==> src/rtl/fetch_pkg.sv <==
// Shared types and constants for the instruction fetch queue.
package fetch_pkg;

  localparam int unsigned PC_W = 32;

  typedef enum logic [0:0] {
    IDLE = 1'b0,
    RUN  = 1'b1
  } fetch_state_t;

endpackage

==> src/rtl/sync_fifo.sv <==
// Synchronous FIFO with zero-latency head read and synchronous clear.
module sync_fifo #(
  parameter int unsigned WIDTH = 8,
  parameter int unsigned DEPTH = 4
) (
  input  logic                   clk,
  input  logic                   rst,
  input  logic                   clear,
  input  logic                   push,
  input  logic [WIDTH-1:0]       wdata,
  input  logic                   pop,
  output logic [WIDTH-1:0]       rdata,
  output logic [$clog2(DEPTH):0] count,
  output logic                   empty,
  output logic                   full
);

  localparam int unsigned PTR_W = $clog2(DEPTH);
  localparam int unsigned CNT_W = PTR_W + 1;

  logic [WIDTH-1:0] mem_q [DEPTH];
  logic [PTR_W-1:0] wr_ptr_q;
  logic [PTR_W-1:0] rd_ptr_q;
  logic [CNT_W-1:0] count_q;
  logic             do_push;
  logic             do_pop;

  assign empty   = (count_q == '0);
  assign full    = (count_q == CNT_W'(DEPTH));
  assign do_pop  = pop & ~empty;
  // A push into a full queue is only accepted when the head leaves in the same cycle.
  assign do_push = push & (~full | do_pop);
  assign rdata   = mem_q[rd_ptr_q];
  assign count   = count_q;

  // Pointers and occupancy; clear discards everything and wins over push/pop.
  always_ff @(posedge clk) begin
    if (rst || clear) begin
      wr_ptr_q <= '0;
      rd_ptr_q <= '0;
      count_q  <= '0;
    end else begin
      if (do_push) wr_ptr_q <= wr_ptr_q + PTR_W'(1);
      if (do_pop)  rd_ptr_q <= rd_ptr_q + PTR_W'(1);
      if (do_push && !do_pop) begin
        count_q <= count_q + CNT_W'(1);
      end else if (do_pop && !do_push) begin
        count_q <= count_q - CNT_W'(1);
      end
    end
  end

  // Entry storage; left unreset since only occupied slots are ever presented.
  always_ff @(posedge clk) begin
    if (do_push && !clear && !rst) mem_q[wr_ptr_q] <= wdata;
  end

endmodule

==> src/rtl/fetch_queue.sv <==
// Instruction fetch unit: sequential RAM reads into a PC-tagged queue with flush/redirect.
module fetch_queue
  import fetch_pkg::*;
#(
  parameter int unsigned ADDR_W   = 11,
  parameter int unsigned DATA_W   = 32,
  parameter int unsigned DEPTH    = 4,
  parameter int unsigned RAM_LAT  = 1,
  parameter logic [31:0] RESET_PC = 32'd0
) (
  input  logic                   clk,
  input  logic                   rst,
  input  logic                   fetch_en,
  input  logic                   flush,
  input  logic [31:0]            flush_pc,
  output logic                   ram_rd_en,
  output logic [ADDR_W-1:0]      ram_addr,
  input  logic [DATA_W-1:0]      ram_rdata,
  output logic                   out_valid,
  input  logic                   out_ready,
  output logic [DATA_W-1:0]      out_instr,
  output logic [31:0]            out_pc,
  output logic [$clog2(DEPTH):0] count,
  output logic                   busy
);

  localparam int unsigned CNT_W = $clog2(DEPTH) + 1;

  typedef struct packed {
    logic [PC_W-1:0]   pc;
    logic [DATA_W-1:0] instr;
  } fetch_entry_t;

  localparam int unsigned ENTRY_W = $bits(fetch_entry_t);

  fetch_state_t     state_q;
  logic [PC_W-1:0]  fetch_pc_q;
  logic [RAM_LAT-1:0] stg_valid_q;
  logic [PC_W-1:0]  stg_pc_q [RAM_LAT];
  logic [CNT_W-1:0] inflight;
  logic [CNT_W:0]   credit_used;
  logic             issue;
  logic             push;
  logic             pop;
  logic             q_empty;
  logic             q_full;
  fetch_entry_t     wr_entry;
  fetch_entry_t     rd_entry;

  // Number of reads currently travelling through the RAM pipeline.
  always_comb begin
    inflight = '0;
    for (int i = 0; i < RAM_LAT; i++) begin
      inflight = inflight + CNT_W'(stg_valid_q[i]);
    end
  end

  // Every in-flight read already owns a queue slot, so a landing word always fits.
  assign credit_used = {1'b0, count} + {1'b0, inflight};
  assign issue       = (state_q == RUN) & ~flush & ~q_full &
                       (credit_used < (CNT_W + 1)'(DEPTH));
  assign ram_rd_en   = issue;
  assign ram_addr    = fetch_pc_q[ADDR_W-1:0];

  assign push      = stg_valid_q[RAM_LAT-1] & ~flush;
  assign out_valid = ~q_empty & ~flush;
  assign pop       = out_valid & out_ready;
  assign wr_entry  = '{pc: stg_pc_q[RAM_LAT-1], instr: ram_rdata};
  assign out_instr = rd_entry.instr;
  assign out_pc    = rd_entry.pc;
  assign busy      = (count != '0) | (inflight != '0);

  // Control FSM and fetch PC; flush redirects regardless of state.
  always_ff @(posedge clk) begin
    if (rst) begin
      state_q    <= IDLE;
      fetch_pc_q <= RESET_PC;
    end else begin
      if (flush) begin
        fetch_pc_q <= flush_pc;
      end else if (issue) begin
        fetch_pc_q <= fetch_pc_q + PC_W'(1);
      end
      unique case (state_q)
        IDLE:    if (fetch_en) state_q <= RUN;
        RUN:     if (!fetch_en) state_q <= IDLE;
        default: state_q <= IDLE;
      endcase
    end
  end

  // In-flight valid bits; a flush drops reads still in the RAM, including one landing now.
  always_ff @(posedge clk) begin
    if (rst || flush) begin
      stg_valid_q <= '0;
    end else begin
      stg_valid_q[0] <= issue;
      for (int i = 1; i < RAM_LAT; i++) begin
        stg_valid_q[i] <= stg_valid_q[i-1];
      end
    end
  end

  // PC tags travelling alongside the valid bits.
  always_ff @(posedge clk) begin
    stg_pc_q[0] <= fetch_pc_q;
    for (int i = 1; i < RAM_LAT; i++) begin
      stg_pc_q[i] <= stg_pc_q[i-1];
    end
  end

  sync_fifo #(
    .WIDTH(ENTRY_W),
    .DEPTH(DEPTH)
  ) u_fifo (
    .clk  (clk),
    .rst  (rst),
    .clear(flush),
    .push (push),
    .wdata(wr_entry),
    .pop  (pop),
    .rdata(rd_entry),
    .count(count),
    .empty(q_empty),
    .full (q_full)
  );

endmodule
==> config.mk <==
export PLATFORM = asap7
export DESIGN_NAME = fetch_queue
export DESIGN_NICKNAME = d
export VERILOG_FILES = /design/src/rtl/fetch_pkg.sv /design/src/rtl/sync_fifo.sv /design/src/rtl/fetch_queue.sv
export SDC_FILE = /design/constraint.sdc
export NUM_CORES = 1
export LEC_CHECK = 0
export ABC_AREA = 1
export BUFFER_PORTS_ARGS = -buffer_cell BUFx2_ASAP7_75t_R
export CORE_UTILIZATION = 44
export CORNER = WC
export DETAILED_ROUTE_END_ITERATION = 10
export SLEW_MARGIN = 25
export SYNTH_ARGS = -nofsm -noshare
export SYNTH_HDL_FRONTEND = slang
export SYNTH_HIERARCHICAL = 1
export SYNTH_MINIMUM_KEEP_SIZE = 0
export SYNTH_SLANG_ARGS = --single-unit
==> constraint.sdc <==
# times in ps, capacitances in fF
create_clock -name clk -period 545 [get_ports clk]
set_input_delay 54.5 -clock clk [delete_from_list [all_inputs] [get_ports clk]]
set_output_delay 54.5 -clock clk [all_outputs]
set_load 1 [all_outputs]
* After elaboration in Yosys (flattened, before gate mapping)
Memories as Yosys holds them, arrays and structs flattened. A register that Yosys moved wholly into a read port is not among the register bits. Cells that the tools add are included.
Operators by class: add/sub/neg operators 6, order comparisons 1, equal/unequal tests 1, mux-type cells 9, bitwise operators 13, reductions and logical operators 13
Operator list (count):
- 32-bit two-way mux | 2
- 32-bit by 1-bit adder with 32-bit output, second input constant | 1
- 1-bit AND | 8
- 3-bit two-way mux | 2
- 2-bit by 1-bit adder with 2-bit output, second input constant | 2
- 3-bit by 1-bit adder with 4-bit output | 1
- 1-bit logical AND | 4
- 1-bit logical NOT | 4
- 4-bit by 3-bit less-than comparator with 1-bit output, second input constant | 1
- 2-bit two-way mux | 2
- 2-bit nonzero test | 2
- 3-bit by 1-bit adder with 3-bit output, second input constant | 1
- 3-bit equality test, second input constant | 1
- 3-bit logical NOT | 1
- 1-bit two-way mux | 3
- 1-bit inverter | 3
- 3-bit nonzero test | 1
- 3-bit by 1-bit subtractor with 3-bit output, second input constant | 1
- 1-bit bitwise OR | 2
- 1-bit logical OR | 1
Word-level totals: register bits 41, bits in writable memories 288, logic and storage cells 51, memories kept 2
Memory list:
- u_fifo.mem_q | depth 4, bits a word 64, rd ports 1, clocked after Yosys merged registers in 1, write ports 1, line sync_fifo.sv:21 | logic [WIDTH-1:0] mem_q [DEPTH];
- stg_pc_q | depth 1, bits a word 32, rd ports 1, clocked after Yosys merged registers in 0, write ports 1, line fetch_queue.sv:39 | logic [PC_W-1:0] stg_pc_q [RAM_LAT];

* Logic depth before layout (Yosys ltp)
Gate-level depths: netlist of the first run.
depth in word-level cells 11, mapped depth 13, gate-level depth less buffers 11

* Hierarchy
The synthesis of the first run kept the hierarchy.
Modules (own cells, without submodules):
- sync_fifo | times used 1, cells an instance 1379, area each 176.068 um^2
- fetch_queue | times used 1, cells an instance 419, area each 51.394 um^2

* Worst setup path after synthesis of the first run
OpenSTA, ideal clock, no wires.
path type reg2reg, start register u_fifo.count_q[1], in the netlist u_fifo/count[1], end memory u_fifo/mem_q[3][43] (netlist name), data arrival time 499.5 ps, setup slack 15.5 ps, stages on the path, launching flop included 12, buffers on the path 2, clock period less this slack 529.5 ps, cells stage by stage DFFHQNx1 > NAND2x2 > NOR2x1 > NOR2x1 > AND2x2 > INVx1 > AOI21x1 > NAND2x2 > OR3x2 > BUFx6f > BUFx6f > OAI21x1
Between the ends: word-level cells in the longest chain between the ends 11, elaborated cells between the ends (all ways) 13, those cells by class eq/ne: 1; mux: 2; bitwise: 7; reduce/logical: 3
Ends and longest elaborated chain:
- from (decl) | line sync_fifo.sv:24 | logic [CNT_W-1:0] count_q;
- from (signal assigned) | line sync_fifo.sv:46 | count_q <= count_q + CNT_W'(1);
- from (signal assigned) | line sync_fifo.sv:48 | count_q <= count_q - CNT_W'(1);
- 3-bit logical NOT | line sync_fifo.sv:28 | assign empty = (count_q == '0);
- named net q_empty | line fetch_queue.sv:45 | logic q_empty;
- 1-bit inverter | line fetch_queue.sv:66 | assign out_valid = ~q_empty & ~flush;
- 1-bit AND | line fetch_queue.sv:66
- named net out_valid | line fetch_queue.sv:19 | output logic out_valid,
- 1-bit AND | line fetch_queue.sv:67 | assign pop = out_valid & out_ready;
- named net pop | line fetch_queue.sv:44 | logic pop;
- 1-bit AND | line sync_fifo.sv:30 | assign do_pop = pop & ~empty;
- 1-bit bitwise OR | line sync_fifo.sv:32 | assign do_push = push & (~full | do_pop);
- 1-bit AND | line sync_fifo.sv:32
- 1-bit logical AND (2 in series) | line sync_fifo.sv:55 | if (do_push && !clear && !rst) mem_q[wr_ptr_q] <= wdata;
- 1-bit two-way mux | line sync_fifo.sv:55
- 1-bit two-way mux (implied by the code) | line sync_fifo.sv:55
- to (decl) | line sync_fifo.sv:21
The timed path passes the listed nets, and every way through them passes these cells.

* Worst setup path in the final report of the first run
start register u_fifo.count_q[1], in the netlist u_fifo/count[1], end memory u_fifo/mem_q[3][4] (netlist name)
Between the ends: word-level cells in the longest chain between the ends 11, elaborated cells between the ends (all ways) 13, those cells by class eq/ne: 1; mux: 2; bitwise: 7; reduce/logical: 3
Ends and longest elaborated chain (line):
- 3-bit logical NOT | sync_fifo.sv:28
- named net q_empty | fetch_queue.sv:45
- 1-bit inverter | fetch_queue.sv:66
- 1-bit AND | fetch_queue.sv:66
- 1-bit AND | fetch_queue.sv:67
- named net pop | fetch_queue.sv:44
- 1-bit AND | sync_fifo.sv:30
- 1-bit bitwise OR | sync_fifo.sv:32
- 1-bit AND | sync_fifo.sv:32
- 1-bit logical AND (2 in series) | sync_fifo.sv:55
- 1-bit two-way mux | sync_fifo.sv:55
- 1-bit two-way mux (implied by the code) | sync_fifo.sv:55
The timed path passes the listed nets, and every way through them passes these cells.

==> results.json, run 1 <==
{
  "io_buffers": 149,
  "dp_cells": 2046,
  "routed_wl_um": 4630,
  "reg2reg_depth": 11,
  "antennaDiodeCount": 0,
  "clkPwrFrac_pct": 33.4,
  "nets": 2121,
  "p_seq_share_pct": 50.1,
  "drt_iter0_drc": 265,
  "worstHoldPathCells": 6,
  "combPwrFrac_pct": 16.5,
  "area_delta_synth_final_pct": 14.0,
  "fin_area_um2": 259,
  "synth.net_count": 1867,
  "vias": 14853,
  "hold_class": "input port to register",
  "die_area_um2": 612,
  "drc": 0,
  "dr.pass1.iters": 4,
  "critical_path.max_fanout": 44,
  "die_w_um": 24.7,
  "synth_area_per_cell_um2": 0.127,
  "cts_buffers": 20,
  "max-vdd-ir-drop_uv": 2700,
  "clock.fmax_ghz": 1.86,
  "synthCells": 1798,
  "wl_per_cell_um": 2.08,
  "initial_core_util_pct": 44.8,
  "ctsLongestPathBuffers": 3,
  "overflow": 0,
  "io_pins": 150,
  "place_area_um2": 237,
  "endpoint_kind": "register",
  "finalHoldViolCount": 0,
  "grt_max_degree": 85,
  "ys_ff_latch": 331,
  "clock_sinks": 331,
  "cts_root_buf": "BUFx8",
  "outcome": "finished, final reports clean",
  "vias_per_cell": 6.66,
  "r2r_setup_slack_ps": 7,
  "syn_area_um2": 227,
  "finalSetupViolCount": 0,
  "grt_pass1_wl_um": 7010,
  "startpoint_type": "register",
  "hpwl_um": 3010,
  "gp_routability_congestion": 0.526,
  "maxSlewViolCount": 0,
  "power.internal_w": 0.000989,
  "clk_pin_slew_ps": 24,
  "finalCriticalPeriod_ps": 538,
  "ys_warn_count": 33,
  "p_leak_nw": 3240,
  "core_um2": 508,
  "relSlewSlack_pct": 38.1,
  "clkLatencyLatePin_ps": 128,
  "track_usage_pct": 8.66,
  "stdcell_count": 2231,
  "synth_cell_types": 29,
  "grt_pass1_vias": 13981,
  "crit_type": "register to register",
  "cp.required_ps": 657,
  "seq_area_frac_synth_pct": 42.4,
  "p_sw_share_pct": 24.2,
  "cts_tree": "done",
  "drive_gt1_share_pct": 24.2,
  "rows": 83,
  "ant_nets": 0,
  "final.period_utilization_pct": 98.7,
  "fin_skew_ps": 12.1,
  "p_sw_w": 0.000317,
  "htree_levels": 1,
  "die_height_um": 24.7,
  "rsz0062_at_grt": "yes",
  "maxCapViolations": 0,
  "p_per_area_mw_per_mm2": 5050,
  "cp.arrival_ps": 650,
  "tightest_slew_ps": 198
}
[metrics by stage]
stage                     hold WS (ps)  worst slack, ps  util [%]  TNS (ps)  total power [W]
final                             4.57             7.32      51.0         0          0.00131
after global routing              1.36            -6.35      51.0     -14.7          0.00135
after CTS                         1.61            -3.13      50.1     -5.26          0.00132
after detailed placement          78.8             9.67      46.6         0         0.000878
after global placement            77.1             15.0      46.6         0         0.000877
after floorplan                   60.9             15.5         -         0         0.000825
[cells in the mapped netlist]
cell	number	area share, %
NOR2x2	6	0.38
OA21x2	12	0.54
INVx2	3	0.077
NAND2x2	63	4.0
BUFx4f	16	0.82
OAI21x1	90	4.6
XOR2x2	3	0.21
AND2x2	15	0.58
BUFx12f	7	0.81
OAI22x1	4	0.26
OR3x1	6	0.23
XOR2x1	1	0.077
BUFx6f	13	0.83
INVx1	225	4.3
AND3x1	6	0.23
NAND2x1	128	4.9
NOR3x1	4	0.28
DFFHQNx1	331	42
OR4x1	1	0.045
AO21x1	454	17
OR3x2	1	0.045
AOI21x1	34	1.7
NAND3x1	12	0.85
NOR2x1	251	9.7
AOI22x1	26	1.7
AO22x1	1	0.058
INVx4	1	0.038
BUFx2	70	2.2
BUFx3	14	0.54
[power groups by stage]
stage | clock, W | sequential (W) | combinational, W
after global routing | 0.000461 | 0.000658 | 0.000229
final | 0.000437 | 0.000656 | 0.000216
after detailed placement | 0 | 0.000673 | 0.000205
after CTS | 0.000444 | 0.000656 | 0.000218
after floorplan | 0 | 0.000670 | 0.000155
after global placement | 0 | 0.000673 | 0.000204
[routing by layer]
metal	vias up	GRT usage, %	wire (µm)
M6	0	0	0
M7	-	0	0
M4	100	1.79	275
M2	7976	21.1	2050
M5	0	1.28	99
M3	531	17.8	2210
M1	6246	-	-
[cell type report]
type	instances	area, µm²
fillers	2639	249
multi-input cells	1118	109
flip-flops and latches	331	96.6
repair buffers	350	30.0
inverters	229	10.3
clock buffers	31	7.96
well taps	166	4.84
clock inverters	4	0.321
repair inverters	2	0.175
[placed cells by master (no fill, tap or decap), types with 12 or more instances in the layout]
cell / netlist / final
NAND2x2: 63 / 65
NAND3x1: 12 / 12
BUFx16f: 0 / 21
AOI21x1: 34 / 34
AO21x1: 454 / 454
NAND2x1: 128 / 126
INVx1: 225 / 223
OAI21x1: 90 / 90
BUFx2: 70 / 305
AOI22x1: 26 / 26
BUFx6f: 13 / 15
DFFHQNx1: 331 / 329
NOR2x1: 251 / 251
AND2x2: 15 / 15
OA21x2: 12 / 12
[path summary, 6_finish.rpt]
check	startpoint	to
worst max-delay path	u_fifo/count[1]	u_fifo/mem_q[3][4]
worst min-delay path	flush_pc[28]	fetch_pc_q[28]
worst max register to register	u_fifo/count[1]	u_fifo/mem_q[3][4]
worst min register to register	fetch_pc_q[31]	stg_pc_q[0][31]
[state kept, by name, summed over array words and instances (netlist names), named ones only]
name / flops
fetch_pc_q: 32
state_q: 1
stg_pc_q: 32
stg_valid_q: 1
u_fifo/count: 3
u_fifo/mem_q: 256
u_fifo/rd_ptr_q: 2
u_fifo/wr_ptr_q: 2
[critical path, cell delays in order, from the launching register on]
cell	delay [ps]
DFFHQNx1	91
NAND2x2	30
NOR2x1	26
NOR2x1	22
AND2x2	37
INVx1	21
AOI21x1	32
NAND2x2	28
OR3x2	83
BUFx12f	54
NAND2x1	43
OAI21x1	22
[cell families after synthesis]
family | count (synthesis) | synth area share [%]
XOR/XNOR | 4 | 0.288
AO/OA/AOI/OAI | 621 | 26.3
AND/OR/NAND/NOR | 493 | 21.3
flip-flops | 331 | 42.4
buffers and inverters | 349 | 9.69
[what timing repair did]
| item | in CTS | in global routing |
|---|---|---|
| gates cloned | 0 | 6 |
| setup endpoints to repair | 65 | 169 |
| hold endpoints to repair | 162 | 0 |
| resized for setup | 20 | 42 |
| setup buffers | 0 | 20 |
| pin swaps | 0 | 3 |
| hold buffers | 124 | 0 |
Power figures use the tool's default switching activity.
==> inputs of run 2 (changes only) <==
--- a/config.mk
+++ b/config.mk
@@ -9,6 +9,7 @@
 export BUFFER_PORTS_ARGS = -buffer_cell BUFx2_ASAP7_75t_R
 export CORE_UTILIZATION = 44
 export CORNER = WC
+export CTS_BUF_LIST = BUFx8_ASAP7_75t_R
 export DETAILED_ROUTE_END_ITERATION = 10
 export SLEW_MARGIN = 25
 export SYNTH_ARGS = -nofsm -noshare
==> run 2 against run 1 <==
Worst setup slack improved by 4.9 ps. Global-route usage is 0.20 points higher. Largest power group unchanged. Largest cell class unchanged. Routed wire length is 1.5% lower. Hold slack better by 3.5 ps. Highest routed layer unchanged. Critical endpoint is now u_fifo/mem_q[3][3]. Non-clock buffer count is 7 lower. Cell count grew 1.4%. Power grew 2.4%.
==> results.json, run 2 (synthesis results as in run 1) <==
{
  "outcome": "finished, final reports clean",
  "fin_area_um2": 259,
  "tightest_slew_ps": 193,
  "htree_levels": 2,
  "grt_pass1_wl_um": 7100,
  "final.period_utilization_pct": 97.8,
  "startpoint_type": "register",
  "track_usage_pct": 8.87,
  "die_w_um": 24.7,
  "vias": 14877,
  "clock_sinks": 331,
  "drc": 0,
  "relSlewSlack_pct": 39.8,
  "io_buffers": 149,
  "p_leak_nw": 3160,
  "clock.fmax_ghz": 1.88,
  "layout_commonest_cell": "AO21x1",
  "maxCapViolations": 0,
  "crit_type": "register to register",
  "power.internal_w": 0.00102,
  "largest_reg_flops": 256,
  "finalSetupViolCount": 0,
  "top_register": "u_fifo/mem_q",
  "rows": 83,
  "route.m4.wl_um": 314,
  "cts_buffers": 43,
  "utilization_pct": 51.0,
  "nFillCells": 2679,
  "power_w": 0.00134,
  "wl_per_cell_um": 2.02,
  "core_um2": 508,
  "hold_class": "input port to register",
  "cp_top_family": "simple AND/OR/NAND/NOR gates",
  "grt_max_degree": 85,
  "endpoint_kind": "register",
  "vias_per_cell": 6.58,
  "hpwl_um": 3010,
  "clkLatencyLatePin_ps": 121,
  "p_seq_share_pct": 48.9,
  "die_area_um2": 612,
  "finalHoldViolCount": 0,
  "initial_core_util_pct": 44.8,
  "p_per_area_mw_per_mm2": 5170,
  "dr.pass1.iters": 4,
  "clkPwrFrac_pct": 34.9,
  "clk_pin_slew_ps": 21,
  "fin_hold_ws_ps": 8.05,
  "io_pins": 150,
  "ctsLongestPathBuffers": 3,
  "cp.required_ps": 653,
  "timing.setup.tns_ps": 0,
  "fin_skew_ps": 8.46,
  "area_delta_synth_final_pct": 14.0,
  "wl_m3_um": 2150,
  "slowest_stage": "DFFHQNx1",
  "ant_nets": 0,
  "slowest_delay_ps": 91,
  "drt_iter0_drc": 284,
  "combPwrFrac_pct": 16.1,
  "critical_path.max_fanout": 44,
  "overflow": 0,
  "nets": 2136,
  "p_sw_share_pct": 23.9,
  "path_cells": "NAND2x2, NOR2x1, NOR2x1, AND2x2, INVx1, AOI21x1, NAND2x2, OR3x2, BUFx10, NAND2x1, OAI21x1",
  "rsz0062_at_grt": "yes",
  "path_buf_inv": 2,
  "cts_tree": "done",
  "antennaDiodeCount": 0,
  "p_sw_w": 0.000320,
  "routed_wl_um": 4570,
  "maxSlewViolCount": 0,
  "grt_pass1_vias": 14166,
  "gp_routability_congestion": 0.526,
  "cp.arrival_ps": 640,
  "drive_gt1_share_pct": 24.6,
  "mostFrequentLayoutCells": "AO21x1, DFFHQNx1, BUFx2, NOR2x1, INVx1",
  "cts_root_buf": "BUFx8",
  "finalCriticalPeriod_ps": 533,
  "wl_m2_um": 1990,
  "die_height_um": 24.7,
  "max-vdd-ir-drop_uv": 2070,
  "reg_top3": "u_fifo/mem_q (256), fetch_pc_q (32), stg_pc_q (32)",
  "place_area_um2": 237
}
-- run 2: layout make-up --
class / instances / area, µm² / share of cell area (%)
inverters: 229 / 10.3 / 3.96
repair buffers: 343 / 28.1 / 10.8
flip-flops and latches: 331 / 96.6 / 37.2
well taps: 166 / 4.84 / 1.87
clock buffers: 54 / 9.45 / 3.64
multi-input cells: 1118 / 109 / 42.1
clock inverters: 20 / 0.977 / 0.377
repair inverters: 1 / 0.0875 / 0.0337
-- run 2: worst paths after layout --
kind / from / to / slack (ps) / depth (start not counted)
max: u_fifo/count[1] / u_fifo/mem_q[3][3] / 12 / 11
min: rst / u_fifo/count[2] / 8 / 4
max reg2reg: u_fifo/count[1] / u_fifo/mem_q[3][3] / 12 / 11
min reg2reg: fetch_pc_q[31] / stg_pc_q[0][31] / 78 / 1
-- run 2: power groups by stage --
| stage | clock network [W] | logic [W] | registers, W |
|---|---|---|---|
| 3_5_place_dp | 0 | 0.000205 | 0.000673 |
| 6_report | 0.000468 | 0.000216 | 0.000656 |
| 5_1_grt | 0.000497 | 0.000229 | 0.000658 |
| 4_1_cts | 0.000476 | 0.000218 | 0.000656 |
| 2_1_floorplan | 0 | 0.000155 | 0.000670 |
| 3_3_place_gp | 0 | 0.000204 | 0.000673 |
-- run 2: worst register-to-register path, delay by kind of cell, from the launching register on --
kind	cells	stage delay, ps
compound gates	2	53
buf+inv	2	94
flops	1	91
simple gates	7	282
-- run 2: through the flow --
| stage | std cells | setup WS (ps) |
|---|---|---|
| 2_1_floorplan | 1798 | 15.5 |
| 3_3_place_gp | 2046 | 15.0 |
| 3_5_place_dp | 2046 | 9.67 |
| 4_1_cts | 2247 | 0.701 |
| 5_1_grt | 2262 | -9.57 |
| 6_report | 2262 | 12.2 |
-- run 2: timing repair --
action,CTS,global route
endpoints found under the setup margin,60,155
hold endpoints to repair,160,0
gates resized for setup,17,23
pin swaps,0,1
setup buffers,0,13
cloned,0,2
hold buffers,127,0
-- run 2: metal layers --
layer	track usage (%)	part of all wire, %
M7	0	0
M6	0	0
M5	1.76	2.5
M4	2.40	6.9
M3	17.8	47
M2	21.2	44
==> inputs of run 3 (changes only) <==
--- a/config.mk
+++ b/config.mk
@@ -6,8 +6,10 @@
 export NUM_CORES = 1
 export LEC_CHECK = 0
 export ABC_AREA = 1
+export ABC_CLOCK_PERIOD_IN_PS = 545
 export BUFFER_PORTS_ARGS = -buffer_cell BUFx2_ASAP7_75t_R
-export CORE_UTILIZATION = 44
+export CORE_MARGIN = 2
+export CORE_UTILIZATION = 35
 export CORNER = WC
 export CTS_BUF_LIST = BUFx8_ASAP7_75t_R
 export DETAILED_ROUTE_END_ITERATION = 10
==> run 3 against run 2 <==
Design area increased by 1.0%. Sequential power about the same. Count of clock-buffer cells in the layout decreased by 2. Cell count increased by 3.2%. Via count increased by 1.0%. Die area increased by 42%. First-iteration DRC count increased by 6.3%. Clock skew decreased by 1.7 ps. Clock power about the same. Register-to-register slack improved by 14 ps. Critical path depth decreased by 5. Power about the same. Critical path type is now register to output pin. Critical endpoint is now out_instr[18]. Highest routed layer unchanged.
==> results.json, run 3 (synthesis results as in run 1) <==
{
  "stdcell_count": 2335,
  "vias_per_cell": 6.44,
  "final.period_utilization_pct": 98.8,
  "critical_path.max_fanout": 46,
  "mostFrequentLayoutCells": "AO21x1, DFFHQNx1, BUFx2, NOR2x1, INVx1",
  "largest_reg_flops": 256,
  "overflow": 0,
  "io_buffers": 149,
  "maxSlewViolCount": 0,
  "track_usage_pct": 6.48,
  "reg_top3": "u_fifo/mem_q (256), fetch_pc_q (32), stg_pc_q (32)",
  "p_leak_nw": 3180,
  "finalHoldViolCount": 0,
  "hold_class": "input port to register",
  "wl_m2_um": 2060,
  "finalCriticalPeriod_ps": 539,
  "area_delta_synth_final_pct": 15.2,
  "crit_type": "register to output pin",
  "clk_pin_slew_ps": 22,
  "clock.fmax_ghz": 1.86,
  "htree_levels": 2,
  "drt_iter0_drc": 302,
  "routed_wl_um": 4780,
  "min_from": "rst",
  "tightest_slew_ps": 186,
  "vias": 15029,
  "core_um2": 639,
  "maxCapViolations": 0,
  "hpwl_um": 3430,
  "fin_hold_ws_ps": 12.0,
  "ant_nets": 0,
  "wl_per_cell_um": 2.04,
  "cp.arrival_ps": 484,
  "io_pins": 150,
  "fin_skew_ps": 6.72,
  "initial_core_util_pct": 35.6,
  "utilization_pct": 41.0,
  "dp_cells": 2125,
  "nets": 2139,
  "rsz0062_at_grt": "yes",
  "die_area_um2": 870,
  "drc": 0,
  "rr_startpoint": "u_fifo/count[1]",
  "cp.required_ps": 491,
  "ctsLongestPathBuffers": 3,
  "timing.setup.tns_ps": 0,
  "grt_pass1_vias": 14122,
  "startpoint_type": "register",
  "antennaDiodeCount": 0,
  "wl_m3_um": 2210,
  "layout_commonest_cell": "AO21x1",
  "grt_pass1_wl_um": 7400,
  "cts_buffers": 43,
  "route.m4.wl_um": 352,
  "relSlewSlack_pct": 42.0,
  "cts_root_buf": "BUFx8",
  "endpoint_kind": "output pin",
  "top_register": "u_fifo/mem_q",
  "grt_max_degree": 65,
  "finalSetupViolCount": 0,
  "outcome": "finished, final reports clean",
  "rows": 93,
  "die_height_um": 29.5,
  "clkLatencyLatePin_ps": 120,
  "dr.pass1.iters": 4,
  "die_w_um": 29.5,
  "clock_sinks": 331,
  "max-vdd-ir-drop_uv": 1780,
  "gp_routability_congestion": 0.544,
  "p_per_area_mw_per_mm2": 5110,
  "drive_gt1_share_pct": 24.9,
  "cts_tree": "done"
}
## run 3: cell types whose count changed in the layout (fill, tap and decap cells not counted), moves of 2 or more
cell and change:
NAND2x1 -2, INVx2 +3, NAND2x2 +2, BUFx12f +2, BUFx2 -7, INVx3 +3, BUFx6f +3, BUFx8 -3
BUFx3 +6
## run 3: worst max-delay path: stages, from the launching register on
cell	delay, ps
DFFHQNx3	112
BUFx6f	42
BUFx6f	42
AO21x1	51
AO21x1	36
NAND2x1	21
BUFx2	31
## run 3: final timing paths
path / depth (start not counted) / slack, ps / to
setup / recovery: 6 / 6 / out_instr[18]
hold reg to reg: 1 / 79 / stg_pc_q[0][31]
setup reg to reg: 12 / 26 / u_fifo/mem_q[3][4]
hold / removal: 4 / 12 / fetch_pc_q[31]
## run 3: per-layer routing
metal  up-vias  global-route usage, %  part of all wire, %
M3         584                   12.7                   46
M1        6300                      -                    -
M6           0                      0                    0
M7           -                      0                    0
M4         126                   2.07                  7.4
M5           0                   1.41                  3.1
M2        8019                   15.4                   43
## run 3: per-stage QoR
stage	setup slack [ps]	cell area [µm²]	total power [W]
after global routing	-13.5	262	0.00139
after floorplan	15.5	227	0.000825
after global placement	25.9	240	0.000880
after CTS	-4.35	261	0.00135
final	6.42	262	0.00134
after detailed placement	23.9	241	0.000882
## run 3: layout make-up
cell class	instances	area, µm²
flip-flops and latches	331	96.6
multi-input cells	1118	109
clock buffers	52	9.10
repair buffers	347	28.8
clock inverters	25	1.33
inverters	229	10.2
well taps	233	6.79
fillers	3177	377
## run 3: repair_timing
action,in CTS,in global routing
pin swaps,0,14
setup endpoints to repair,59,81
hold buffers,125,0
setup buffers,2,6
hold endpoints to repair,160,0
gates resized for setup,13,19
## run 3: power breakdown
part | switching (W) | internal, W
registers | 0.0000295 | 0.000625
clock network | 0.000205 | 0.000260
logic | 0.0000921 | 0.000124
total | 0.000327 | 0.00101
